$ cat config.mk
export PLATFORM = asap7
export DESIGN_NAME = onewire_rom_crc_ctrl
export DESIGN_NICKNAME = d
export VERILOG_FILES = /design/src/rtl/onewire_rom_crc_ctrl_pkg.sv /design/src/rtl/onewire_rom_crc_ctrl_rom_byte_collector.sv /design/src/rtl/onewire_rom_crc_ctrl.sv
export SDC_FILE = /design/constraint.sdc
export NUM_CORES = 1
export LEC_CHECK = 0
export BUFFER_PORTS_ARGS = -buffer_cell BUFx4_ASAP7_75t_R
export CORE_MARGIN = 2
export CORE_UTILIZATION = 45
export CORNER = BC
export CTS_CLUSTER_DIAMETER = 25
export DETAILED_ROUTE_END_ITERATION = 7
export GPL_TIMING_DRIVEN = 0
export HOLD_SLACK_MARGIN = 8.0
export PLACE_DENSITY_LB_ADDON = 0.08
export SLEW_MARGIN = 20
export SYNTH_ARGS = -nofsm -noshare
export SYNTH_HDL_FRONTEND = slang
export SYNTH_SLANG_ARGS = --single-unit
$ cat constraint.sdc
# times in ps, capacitances in fF
create_clock -name clk -period 470 [get_ports clk]
set_input_delay 47 -clock clk [delete_from_list [all_inputs] [get_ports clk]]
set_output_delay 47 -clock clk [all_outputs]
set_load 2 [all_outputs]
$ cat src/rtl/onewire_rom_crc_ctrl_pkg.sv
// Shared definitions for the 1-Wire ROM ID CRC controller: FSM encodings,
// ROM geometry and the byte bit-reversal helper.
package onewire_rom_crc_ctrl_pkg;

    localparam logic [2:0] ST_IDLE    = 3'd0;
    localparam logic [2:0] ST_COLLECT = 3'd1;
    localparam logic [2:0] ST_START   = 3'd2;
    localparam logic [2:0] ST_WAIT    = 3'd3;
    localparam logic [2:0] ST_CHECK   = 3'd4;
    localparam logic [2:0] ST_DONE    = 3'd5;

    localparam int unsigned ROM_BYTES  = 8;
    localparam int unsigned CRC_DATA_W = 56;

    function automatic logic [7:0] bitrev8(input logic [7:0] v);
        logic [7:0] r;
        r = '0;
        for (int unsigned i = 0; i < 8; i++) begin
            r[i] = v[7-i];
        end
        return r;
    endfunction

endpackage

$ cat src/rtl/onewire_rom_crc_ctrl_rom_byte_collector.sv
// Assembles eight received bytes into the 64-bit ROM ID register; full_o marks
// the write of the final byte in the same cycle it is accepted.
module rom_byte_collector
    import onewire_rom_crc_ctrl_pkg::*;
(
    input  logic        clk,
    input  logic        reset_n,
    input  logic        clear_i,
    input  logic        flush_i,
    input  logic        wr_i,
    input  logic [7:0]  byte_i,
    output logic [63:0] rom_id_o,
    output logic        full_o
);

    logic [2:0]  cnt_q, cnt_d;
    logic [63:0] rom_q, rom_d;

    always_comb begin
        cnt_d = cnt_q;
        rom_d = rom_q;
        if (clear_i) begin
            cnt_d = '0;
            rom_d = '0;
        end else if (flush_i) begin
            cnt_d = '0;
        end else if (wr_i) begin
            rom_d[{cnt_q, 3'b000} +: 8] = byte_i;
            cnt_d = cnt_q + 3'd1;
        end
    end

    always_ff @(posedge clk) begin
        if (!reset_n) begin
            cnt_q <= '0;
            rom_q <= '0;
        end else begin
            cnt_q <= cnt_d;
            rom_q <= rom_d;
        end
    end

    assign full_o   = wr_i && !clear_i && !flush_i && (cnt_q == 3'(ROM_BYTES - 1));
    assign rom_id_o = rom_q;

endmodule

$ cat src/rtl/onewire_rom_crc_ctrl.sv
// Collects a 64-bit 1-Wire ROM ID, runs the external crc8 engine over the first
// 56 wire bits and reports valid / CRC error / engine timeout.
module onewire_rom_crc_ctrl
    import onewire_rom_crc_ctrl_pkg::*;
#(
    parameter int unsigned TIMEOUT_CYC = 64,
    parameter bit          REFLECT     = 1'b1,
    parameter bit          REJECT_ZERO = 1'b1
) (
    input  logic        clk,
    input  logic        reset_n,
    input  logic        i_start,
    input  logic        i_abort,
    input  logic [7:0]  i_byte,
    input  logic        i_byte_valid,
    output logic        o_crc_start,
    output logic [55:0] o_crc_data,
    output logic        o_crc_rst,
    input  logic [7:0]  i_crc,
    input  logic        i_crc_done,
    output logic [63:0] o_rom_id,
    output logic        o_busy,
    output logic        o_done,
    output logic        o_valid,
    output logic        o_crc_err,
    output logic        o_timeout
);

    localparam int unsigned TW = $clog2(TIMEOUT_CYC);
    // Fire when the counter is about to reach TIMEOUT_CYC-1, so o_timeout rises
    // exactly TIMEOUT_CYC cycles after the o_crc_start cycle.
    localparam logic [TW-1:0] TO_LAST = TW'(TIMEOUT_CYC - 2);

    logic [2:0]    state_q, state_d;
    logic [TW-1:0] to_cnt_q, to_cnt_d;
    logic [7:0]    crc_q, crc_d;
    logic          valid_q, valid_d, err_q, err_d, tmo_q, tmo_d;
    logic          done_q, done_d, crst_q, crst_d;
    logic          col_clear, col_flush, col_wr, col_full;
    logic [63:0]   rom_id;
    logic [7:0]    crc_exp;
    logic          match, id_zero;

    rom_byte_collector u_collector (
        .clk      (clk),
        .reset_n  (reset_n),
        .clear_i  (col_clear),
        .flush_i  (col_flush),
        .wr_i     (col_wr),
        .byte_i   (i_byte),
        .rom_id_o (rom_id),
        .full_o   (col_full)
    );

    assign col_wr  = i_byte_valid && (state_q == ST_COLLECT) && !i_abort;
    assign crc_exp = REFLECT ? bitrev8(crc_q) : crc_q;
    assign match   = (crc_exp == rom_id[63:56]);
    assign id_zero = (rom_id == '0);

    always_comb begin
        state_d   = state_q;
        to_cnt_d  = to_cnt_q;
        crc_d     = crc_q;
        valid_d   = valid_q;
        err_d     = err_q;
        tmo_d     = tmo_q;
        done_d    = 1'b0;
        crst_d    = 1'b0;
        col_clear = 1'b0;
        col_flush = 1'b0;
        if (i_abort) begin
            state_d   = ST_IDLE;
            valid_d   = 1'b0;
            err_d     = 1'b0;
            tmo_d     = 1'b0;
            col_flush = 1'b1;
            crst_d    = (state_q == ST_START) || (state_q == ST_WAIT);
        end else begin
            case (state_q)
                ST_IDLE, ST_DONE: begin
                    if (i_start) begin
                        state_d   = ST_COLLECT;
                        valid_d   = 1'b0;
                        err_d     = 1'b0;
                        tmo_d     = 1'b0;
                        col_clear = 1'b1;
                    end
                end
                ST_COLLECT: if (col_full) state_d = ST_START;
                ST_START: begin
                    to_cnt_d = '0;
                    state_d  = ST_WAIT;
                end
                ST_WAIT: begin
                    if (i_crc_done) begin
                        crc_d   = i_crc;
                        state_d = ST_CHECK;
                    end else if (to_cnt_q == TO_LAST) begin
                        tmo_d   = 1'b1;
                        crst_d  = 1'b1;
                        done_d  = 1'b1;
                        state_d = ST_DONE;
                    end else begin
                        to_cnt_d = to_cnt_q + TW'(1);
                    end
                end
                ST_CHECK: begin
                    valid_d = match && !(REJECT_ZERO && id_zero);
                    err_d   = !(match && !(REJECT_ZERO && id_zero));
                    done_d  = 1'b1;
                    state_d = ST_DONE;
                end
                default: state_d = ST_IDLE;
            endcase
        end
    end

    always_ff @(posedge clk) begin
        if (!reset_n) begin
            state_q  <= ST_IDLE;
            to_cnt_q <= '0;
            crc_q    <= '0;
            valid_q  <= 1'b0;
            err_q    <= 1'b0;
            tmo_q    <= 1'b0;
            done_q   <= 1'b0;
            crst_q   <= 1'b0;
        end else begin
            state_q  <= state_d;
            to_cnt_q <= to_cnt_d;
            crc_q    <= crc_d;
            valid_q  <= valid_d;
            err_q    <= err_d;
            tmo_q    <= tmo_d;
            done_q   <= done_d;
            crst_q   <= crst_d;
        end
    end

    // Whole-field reversal of bytes 0..6 puts wire bit k at [55-k].
    always_comb begin
        o_crc_data = '0;
        for (int unsigned k = 0; k < CRC_DATA_W; k++) begin
            o_crc_data[CRC_DATA_W-1-k] = rom_id[k];
        end
    end

    assign o_crc_start = (state_q == ST_START);
    assign o_crc_rst   = crst_q;
    assign o_rom_id    = rom_id;
    assign o_busy      = (state_q != ST_IDLE) && (state_q != ST_DONE);
    assign o_done      = done_q;
    assign o_valid     = valid_q;
    assign o_crc_err   = err_q;
    assign o_timeout   = tmo_q;

endmodule
==> results of run 1 <==
-- sequential cells by signal, indices dropped and copies added (netlist names) --
name,count
u_collector.rom_id_o,64
crc_q,8
to_cnt_q,6
state_q,3
u_collector.cnt_q,3
o_crc_err,1
o_crc_rst,1
o_done,1
o_timeout,1
o_valid,1
-- power by group --
| group | internal [mW] | switching [mW] | leakage (nW) | total, mW |
|---|---|---|---|---|
| Clock | 0.0664 | 0.0960 | 1.09 | 0.162 |
| Sequential | 0.285 | 0.000646 | 14.7 | 0.285 |
| Combinational | 0.0139 | 0.0163 | 50.0 | 0.0303 |
-- worst min-delay path by stage --
stage | to | depth (start not counted) | start | slack [ps]
finish | crc_q[2]$_SDFFE_PN0P_ | 2 | i_crc[2] | 23
global route | crc_q[2]$_SDFFE_PN0P_ | 2 | i_crc[2] | 19
CTS | crc_q[2]$_SDFFE_PN0P_ | 2 | i_crc[2] | 22
detailed placement | o_timeout$_SDFFE_PP0P_ | 1 | o_timeout$_SDFFE_PP0P_ | 36
global placement | o_timeout$_SDFFE_PP0P_ | 1 | o_timeout$_SDFFE_PP0P_ | 36
floorplan | o_timeout$_SDFFE_PP0P_ | 1 | o_timeout$_SDFFE_PP0P_ | 35
-- routing by layer --
metal,share of wire [%],vias up
M2,38,2782
M1,-,2060
M7,0,-
M5,3.7,0
M3,46,375
M4,13,82
M6,0,0
-- cell families (layout without fill, tap and decap cells) --
kind of cell / count (synthesis) / in the layout
compound gates: 102 / 102
simple gates: 159 / 159
fa+ha+maj: 1 / 1
flops: 89 / 89
xor+xnor: 9 / 9
buf+inv: 174 / 338
-- cell type report --
cell class | count | area share [%]
Buffer | 88 | 9.55
Clock buffer | 14 | 1.61
Clock inverter | 2 | 0.171
Inverter | 86 | 4.51
Multi-Input combinational cell | 271 | 33.1
Sequential cell | 89 | 30.4
Tap cell | 88 | 3.01
Timing Repair Buffer | 148 | 17.7
-- per-stage QoR --
stage	cells	hold slack [ps]	setup WS [ps]	area, um^2
after global routing	786	19.3	235	85.4
after CTS	786	21.5	245	85.4
after floorplan	534	35.2	257	66.2
after global placement	770	36.2	236	83.8
after detailed placement	770	36.3	237	83.8
final	786	22.9	244	85.4
-- cells in the final DEF, fill, tap and decap left out, types with 10 or more instances in the layout --
master,Yosys,layout
BUFx2_ASAP7_75t_R,71,74
OA211x2_ASAP7_75t_R,75,75
OA21x2_ASAP7_75t_R,12,12
BUFx6f_ASAP7_75t_R,10,10
AND4x1_ASAP7_75t_R,15,15
AND5x1_ASAP7_75t_R,17,17
NAND2x1_ASAP7_75t_R,79,79
AND3x1_ASAP7_75t_R,10,10
DFFHQNx1_ASAP7_75t_R,89,89
INVx1_ASAP7_75t_R,83,83
OR3x1_ASAP7_75t_R,12,12
BUFx4_ASAP7_75t_R,0,157
-- worst max-delay path, cell delays in order, from the launching register on --
cell                  delay [ps]
DFFHQNx1_ASAP7_75t_R          41
BUFx6f_ASAP7_75t_R            19
INVx5_ASAP7_75t_R              7
OR5x1_ASAP7_75t_R             36
BUFx6f_ASAP7_75t_R            19
OR4x1_ASAP7_75t_R             29
BUFx6f_ASAP7_75t_R            17
BUFx12f_ASAP7_75t_R           16
NAND2x1_ASAP7_75t_R            7
OA211x2_ASAP7_75t_R           20
-- cells in the mapped netlist (all sizes together) --
master | count | share of area, %
DFFHQN | 89 | 39
BUF | 88 | 12
INV | 86 | 5.8
NAND2 | 79 | 10
OA211 | 75 | 13
AND5 | 17 | 3.0
AND4 | 15 | 2.3
OR3 | 13 | 1.8
OA21 | 12 | 1.9
AND3 | 10 | 1.3
OR4 | 8 | 1.2
XOR2 | 8 | 1.9
NOR2 | 6 | 0.79
AND2 | 5 | 0.66
AOI21 | 5 | 0.88
OAI21 | 4 | 0.71
OR2 | 4 | 0.53
AO21 | 2 | 0.26
AO32 | 2 | 0.35
OR5 | 2 | 0.35
AO221 | 1 | 0.22
MAJ | 1 | 0.20
OA31 | 1 | 0.33
XNOR2 | 1 | 0.24
==> insert_results.sql, run 1 <==
INSERT INTO impl_metrics (metric_group, metric, value, unit) VALUES
('yosys', 'post_synth_and_or_nand_nor_area_fraction', '22.4', '%'),
('grt', 'use_m2', '17.1', '%'),
('route', 'viasPerCell', '6.74', ''),
('floorplan', 'floorplan.die_area', '260', 'um^2'),
('grt', 'grtUsagem4', '4.22', '%'),
('timing', 'clock-skew-final', '3.12', 'ps'),
('timing', 'slew_headroom', '80.8', '%'),
('clock_network', 'resize_count_post_cts', '0', ''),
('clock_network', 'cts_inserted_buffers', '9', ''),
('yosys', 'synth_compound_gate_area_share', '17.8', '%'),
('finish', 'design.final.nets', '715', ''),
('grt', 'pin_count_of_the_biggest_net_entering_global_routing', '14', ''),
('route', 'detailedRoute.firstIterationViolations', '205', ''),
('timing', 'setup_viol', '0', ''),
('finish', 'register_area', '26.0', 'um^2'),
('timing', 'post-route-period-util', '48.2', '%'),
('floorplan', 'io_pins', '149', ''),
('route', 'route.m4.wl', '216', 'um'),
('placed_design', 'placement.io_buffers', '148', ''),
('critical_path', 'r2r_path_end', 'u_collector.rom_id_o[55]$_SDFFE_PP0P_', ''),
('clock_network', 'tritoncts', 'built', ''),
('yosys', 'yosys_warnings', '1', ''),
('outcome', 'run_status', 'finished, final reports clean', ''),
('floorplan', 'std_cell_rows', '44', ''),
('timing', 'setup_repair_after_global_routing_missed_its_margin', 'no', ''),
('route', 'antenna_violating_nets_post_route', '0', ''),
('pwr', 'power.leakage', '65.8', 'nW'),
('route', 'residual_drc', '0', ''),
('route', 'num_vias', '5299', ''),
('yosys', 'syn-num-nets', '556', ''),
('critical_path', 'type_of_the_setup_path_with_the_least_slack', 'reg2reg', ''),
('pwr', 'peakVddDrop', '1860', 'uV'),
('timing', 'tightest_slew', '61.3', 'ps'),
('critical_path', 'critical_path_peak_fanout', '10', ''),
('critical_path', 'timing.critical_path.to', 'u_collector.rom_id_o[55]$_SDFFE_PP0P_', ''),
('grt', 'gr-total-overflow', '0', ''),
('critical_path', 'cp_required', '510', 'ps'),
('floorplan', 'core_area', '143', 'um^2'),
('critical_path', 'first_element_of_the_critical_path', 'state_q[1]$_SDFFE_PP0P_', ''),
('yosys', 'yosysSeqAreaShare', '39.2', '%'),
('grt', 'grt.total_usage', '7.83', '%'),
('timing', 'fin_crit', '226', 'ps'),
('critical_path', 'r2r_start', 'state_q[1]$_SDFFE_PP0P_', ''),
('yosys', 'synthCells', '534', ''),
('clock_network', 'cts_hold_buf', '0', ''),
('placed_design', 'dp.final_hpwl', '1360', 'um'),
('timing', 'final-max-slew-violation-count', '0', ''),
('route', 'route.m3.wl', '781', 'um'),
('clock_network', 'cts_setup_buffers', '0', ''),
('grt', 'vias_in_the_first_global_route', '4845', ''),
('pwr', 'report.power.total', '478', 'uW'),
('yosys', 'combinational_family_with_the_most_area_after_synthesis', 'simple AND/OR/NAND/NOR gates', ''),
('finish', 'num-fill-cells', '814', ''),
('timing', 'setup-tns-final', '0', 'ps'),
('yosys', 'synth-seq-cells', '89', ''),
('finish', 'number_of_antenna_repair_diodes', '0', ''),
('finish', 'utilization', '59.7', '%'),
('floorplan', 'die_width', '16.1', 'um'),
('placed_design', 'gp_congestion', '0.557', ''),
('critical_path', 'critical_path.endpoint_type', 'register', ''),
('critical_path', 'reg2reg_setup_slack', '244', 'ps'),
('grt', 'grt_util_m3', '14.7', '%'),
('yosys', 'syn-cell-area', '66.2', 'um^2'),
('clock_network', 'insertion_delay', '48', 'ps'),
('clock_network', 'cts_htree_levels', '3', ''),
('grt', 'grt-busiest-layer', 'M2', ''),
('floorplan', 'initial_utilization', '46.2', '%'),
('yosys', 'xor_xnor_share_of_the_synthesized_area', '2.18', '%'),
('yosys', 'post_synth_fa_ha_maj_area_fraction', '0.198', '%'),
('worst_hold_path', 'hp-class', 'in2reg', ''),
('critical_path', 'startpoint_type', 'register', '');
(Power assumes the default switching activity.)
==> run 2: changes to the inputs <==
==> constraint.sdc (replaced) <==
# times in ps, capacitances in fF
create_clock -name clk -period 220 [get_ports clk]
set_input_delay 22 -clock clk [delete_from_list [all_inputs] [get_ports clk]]
set_output_delay 22 -clock clk [all_outputs]
set_load 2 [all_outputs]
==> insert_results.sql, run 2 (synthesis results as in run 1) <==
INSERT INTO impl_metrics (metric_group, metric, value, unit) VALUES
('route', 'detailedRoute.firstPassIterationCount', '4', ''),
('route', 'detail_route.wirelength', '1790', 'um'),
('timing', 'post-route-period-util', '99.5', '%'),
('floorplan', 'core_area', '143', 'um^2'),
('clock_network', 'clock_tree.root_cell', 'BUFx4_ASAP7_75t_R', ''),
('worst_hold_path', 'endpoint_of_the_worst_hold_path', 'crc_q[7]$_SDFFE_PN0P_', ''),
('worst_hold_path', 'min_path_cells', '3', ''),
('critical_path', 'r2r_start', 'state_q[2]$_SDFFE_PP0P_', ''),
('grt', 'grt_pass1_wl', '2690', 'um'),
('critical_path', 'reg2reg_setup_slack', '1', 'ps'),
('route', 'routedWlPerCell', '2.12', 'um'),
('finish', 'number_of_antenna_repair_diodes', '0', ''),
('finish', 'final_cell_area', '91.1', 'um^2'),
('clock_network', 'cts_inserted_buffers', '9', ''),
('critical_path', 'r2r.worst_path.cells', '9', ''),
('route', 'viasPerCell', '6.53', ''),
('route', 'num_vias', '5492', ''),
('placed_design', 'dp.cells', '770', ''),
('clock_network', 'cts_htree_levels', '3', ''),
('placed_design', 'placement.io_buffers', '148', ''),
('grt', 'grt.total_usage', '8.06', '%'),
('clock_network', 'insertion_delay', '48', 'ps'),
('critical_path', 'startpoint_type', 'register', ''),
('timing', 'tightest_slew', '58.9', 'ps'),
('outcome', 'run_status', 'finished, final reports clean', ''),
('floorplan', 'floorplan.die_area', '260', 'um^2'),
('finish', 'areaGrowthSynthToFinish', '37.7', '%'),
('timing', 'final_hold_viol_count', '0', ''),
('flow_run', 'drv.max_cap_violation_count', '0', ''),
('route', 'detailedRoute.firstIterationViolations', '130', ''),
('timing', 'slew_headroom', '81.6', '%'),
('worst_hold_path', 'worst_hold_startpoint', 'i_crc[7]', ''),
('pwr', 'power-per-cell-area', '11300', 'nW/um^2'),
('finish', 'design.final.nets', '770', ''),
('clock_network', 'clkSinkCount', '89', ''),
('critical_path', 'r2r_path_end', 'u_collector.rom_id_o[22]$_SDFFE_PP0P_', ''),
('critical_path', 'critical_path.endpoint_type', 'register', ''),
('floorplan', 'die_h', '16.1', 'um'),
('grt', 'vias_in_the_first_global_route', '5067', ''),
('route', 'residual_drc', '0', ''),
('timing', 'finalHoldWorstSlack', '10.3', 'ps'),
('grt', 'gr-total-overflow', '0', ''),
('placed_design', 'dp.final_hpwl', '1360', 'um'),
('timing', 'clock-skew-final', '3.01', 'ps'),
('timing', 'fin_crit', '219', 'ps'),
('critical_path', 'arrival_time_at_the_worst_endpoint', '259', 'ps'),
('timing', 'setup_repair_after_global_routing_missed_its_margin', 'yes', ''),
('floorplan', 'std_cell_rows', '44', ''),
('placed_design', 'gp_congestion', '0.557', ''),
('pwr', 'peakVddDrop', '4170', 'uV'),
('timing', 'maxClockFrequency', '4570', 'MHz'),
('critical_path', 'type_of_the_setup_path_with_the_least_slack', 'reg2reg', ''),
('clock_network', 'tritoncts', 'built', ''),
('finish', 'largest_register_ff_count', '64', ''),
('grt', 'pin_count_of_the_biggest_net_entering_global_routing', '14', ''),
('floorplan', 'die_width', '16.1', 'um'),
('floorplan', 'io_pins', '149', ''),
('route', 'antenna_violating_nets_post_route', '0', ''),
('floorplan', 'initial_utilization', '46.2', '%'),
('finish', 'mostFrequentLayoutCell', 'BUFx4_ASAP7_75t_R', ''),
('placed_design', 'placement.cell_area', '83.8', 'um^2'),
('worst_hold_path', 'hp-class', 'in2reg', ''),
('clock_network', 'worst_setup_hold_path_clk_slew', '19', 'ps'),
('timing', 'setup_viol', '0', ''),
('timing', 'final-max-slew-violation-count', '0', ''),
('pwr', 'power.leakage', '74.1', 'nW'),
('clock_network', 'cts-root-to-sink-buffers', '2', ''),
('critical_path', 'critical_path_peak_fanout', '6', ''),
('finish', 'share_of_final_layout_standard_cells_stronger_than_drive_strength_1', '56.2', '%'),
('critical_path', 'cp_required', '260', 'ps'),
('finish', 'final-instance-count-excl-fill', '841', ''),
('finish', 'final_cell_mix', 'BUFx4_ASAP7_75t_R (162), BUFx2_ASAP7_75t_R (100), DFFHQNx1_ASAP7_75t_R (89), INVx1_ASAP7_75t_R (83), OA211x2_ASAP7_75t_R (75)', '');
==> run 2: changes by cell type in the layout (fill, tap and decap cells not counted), moves of 2 or more <==
cell / delta
NAND2x2_ASAP7_75t_R: +5
NAND2x1_ASAP7_75t_R: -5
BUFx6f_ASAP7_75t_R: +13
BUFx2_ASAP7_75t_R: +26
BUFx3_ASAP7_75t_R: +11
BUFx4_ASAP7_75t_R: +5
INVx2_ASAP7_75t_R: -2
==> run 2: power breakdown <==
part | switching [mW] | leakage (nW) | internal (mW)
registers | 0.00139 | 14.7 | 0.608
clock network | 0.204 | 1.09 | 0.142
logic | 0.0380 | 58.3 | 0.0389
total | 0.243 | 74.1 | 0.788
==> run 2: layer usage <==
metal  wire (um)  track usage [%]  up-vias
M1             -                -     2170
M7             0                0        -
M6             0                0        0
M2           676             17.3     2873
M3           823             15.4      360
M5            70             2.41        0
M4           214             4.22       89
==> run 2: area by class of cell <==
type,count,area (um^2)
Fill cell,802,51.9
Multi-Input combinational cell,271,28.5
Sequential cell,89,26.0
Timing Repair Buffer,205,20.5
Buffer,86,8.21
Inverter,86,3.91
Tap cell,88,2.57
Clock buffer,14,1.37
Clock inverter,2,0.146
==> run 2: stage by stage <==
step / setup TNS (ps) / util [%] / setup WS [ps] / total power, mW
after global placement: -62.9 / 58.6 / -6.35 / 0.698
after detailed placement: -63.2 / 58.6 / -6.30 / 0.698
after global routing: -56.0 / 63.7 / -4.83 / 1.06
final: 0 / 63.7 / 1.04 / 1.03
after CTS: 0 / 61.9 / 0.0399 / 1.03
after floorplan: 0 / - / 7.38 / 0.666
==> run 2: worst max-delay path, stage by stage (launching register included) <==
cell	delay, ps
DFFHQNx1_ASAP7_75t_R	40
BUFx6f_ASAP7_75t_R	16
INVx5_ASAP7_75t_R	6
OR5x1_ASAP7_75t_R	38
BUFx6f_ASAP7_75t_R	18
OR4x1_ASAP7_75t_R	30
BUFx6f_ASAP7_75t_R	18
BUFx12f_ASAP7_75t_R	14
NAND2x1_ASAP7_75t_R	6
OA211x2_ASAP7_75t_R	20
==> run 2: worst max path at each step <==
stage	from	end	slack (ps)	cells after the start
after floorplan	state_q[1]$_SDFFE_PP0P_	u_collector.rom_id_o[39]$_SDFFE_PP0P_	7	9
after global placement	state_q[1]$_SDFFE_PP0P_	u_collector.rom_id_o[54]$_SDFFE_PP0P_	-6	9
after detailed placement	state_q[1]$_SDFFE_PP0P_	u_collector.rom_id_o[23]$_SDFFE_PP0P_	-6	9
after CTS	state_q[1]$_SDFFE_PP0P_	u_collector.rom_id_o[14]$_SDFFE_PP0P_	0.04	9
after global routing	state_q[2]$_SDFFE_PP0P_	u_collector.rom_id_o[22]$_SDFFE_PP0P_	-5	9
final	state_q[2]$_SDFFE_PP0P_	u_collector.rom_id_o[22]$_SDFFE_PP0P_	1	9
==> run 2: what timing repair did <==
action | 4_1_cts | 5_1_grt
hold endpoints to repair | 76 | 7
hold buffers | 21 | 7
gates cloned | 3 | 4
pin swaps | 3 | 33
setup buffers | 10 | 12
endpoints found under the setup margin | 13 | 46
resized for setup | 4 | 13
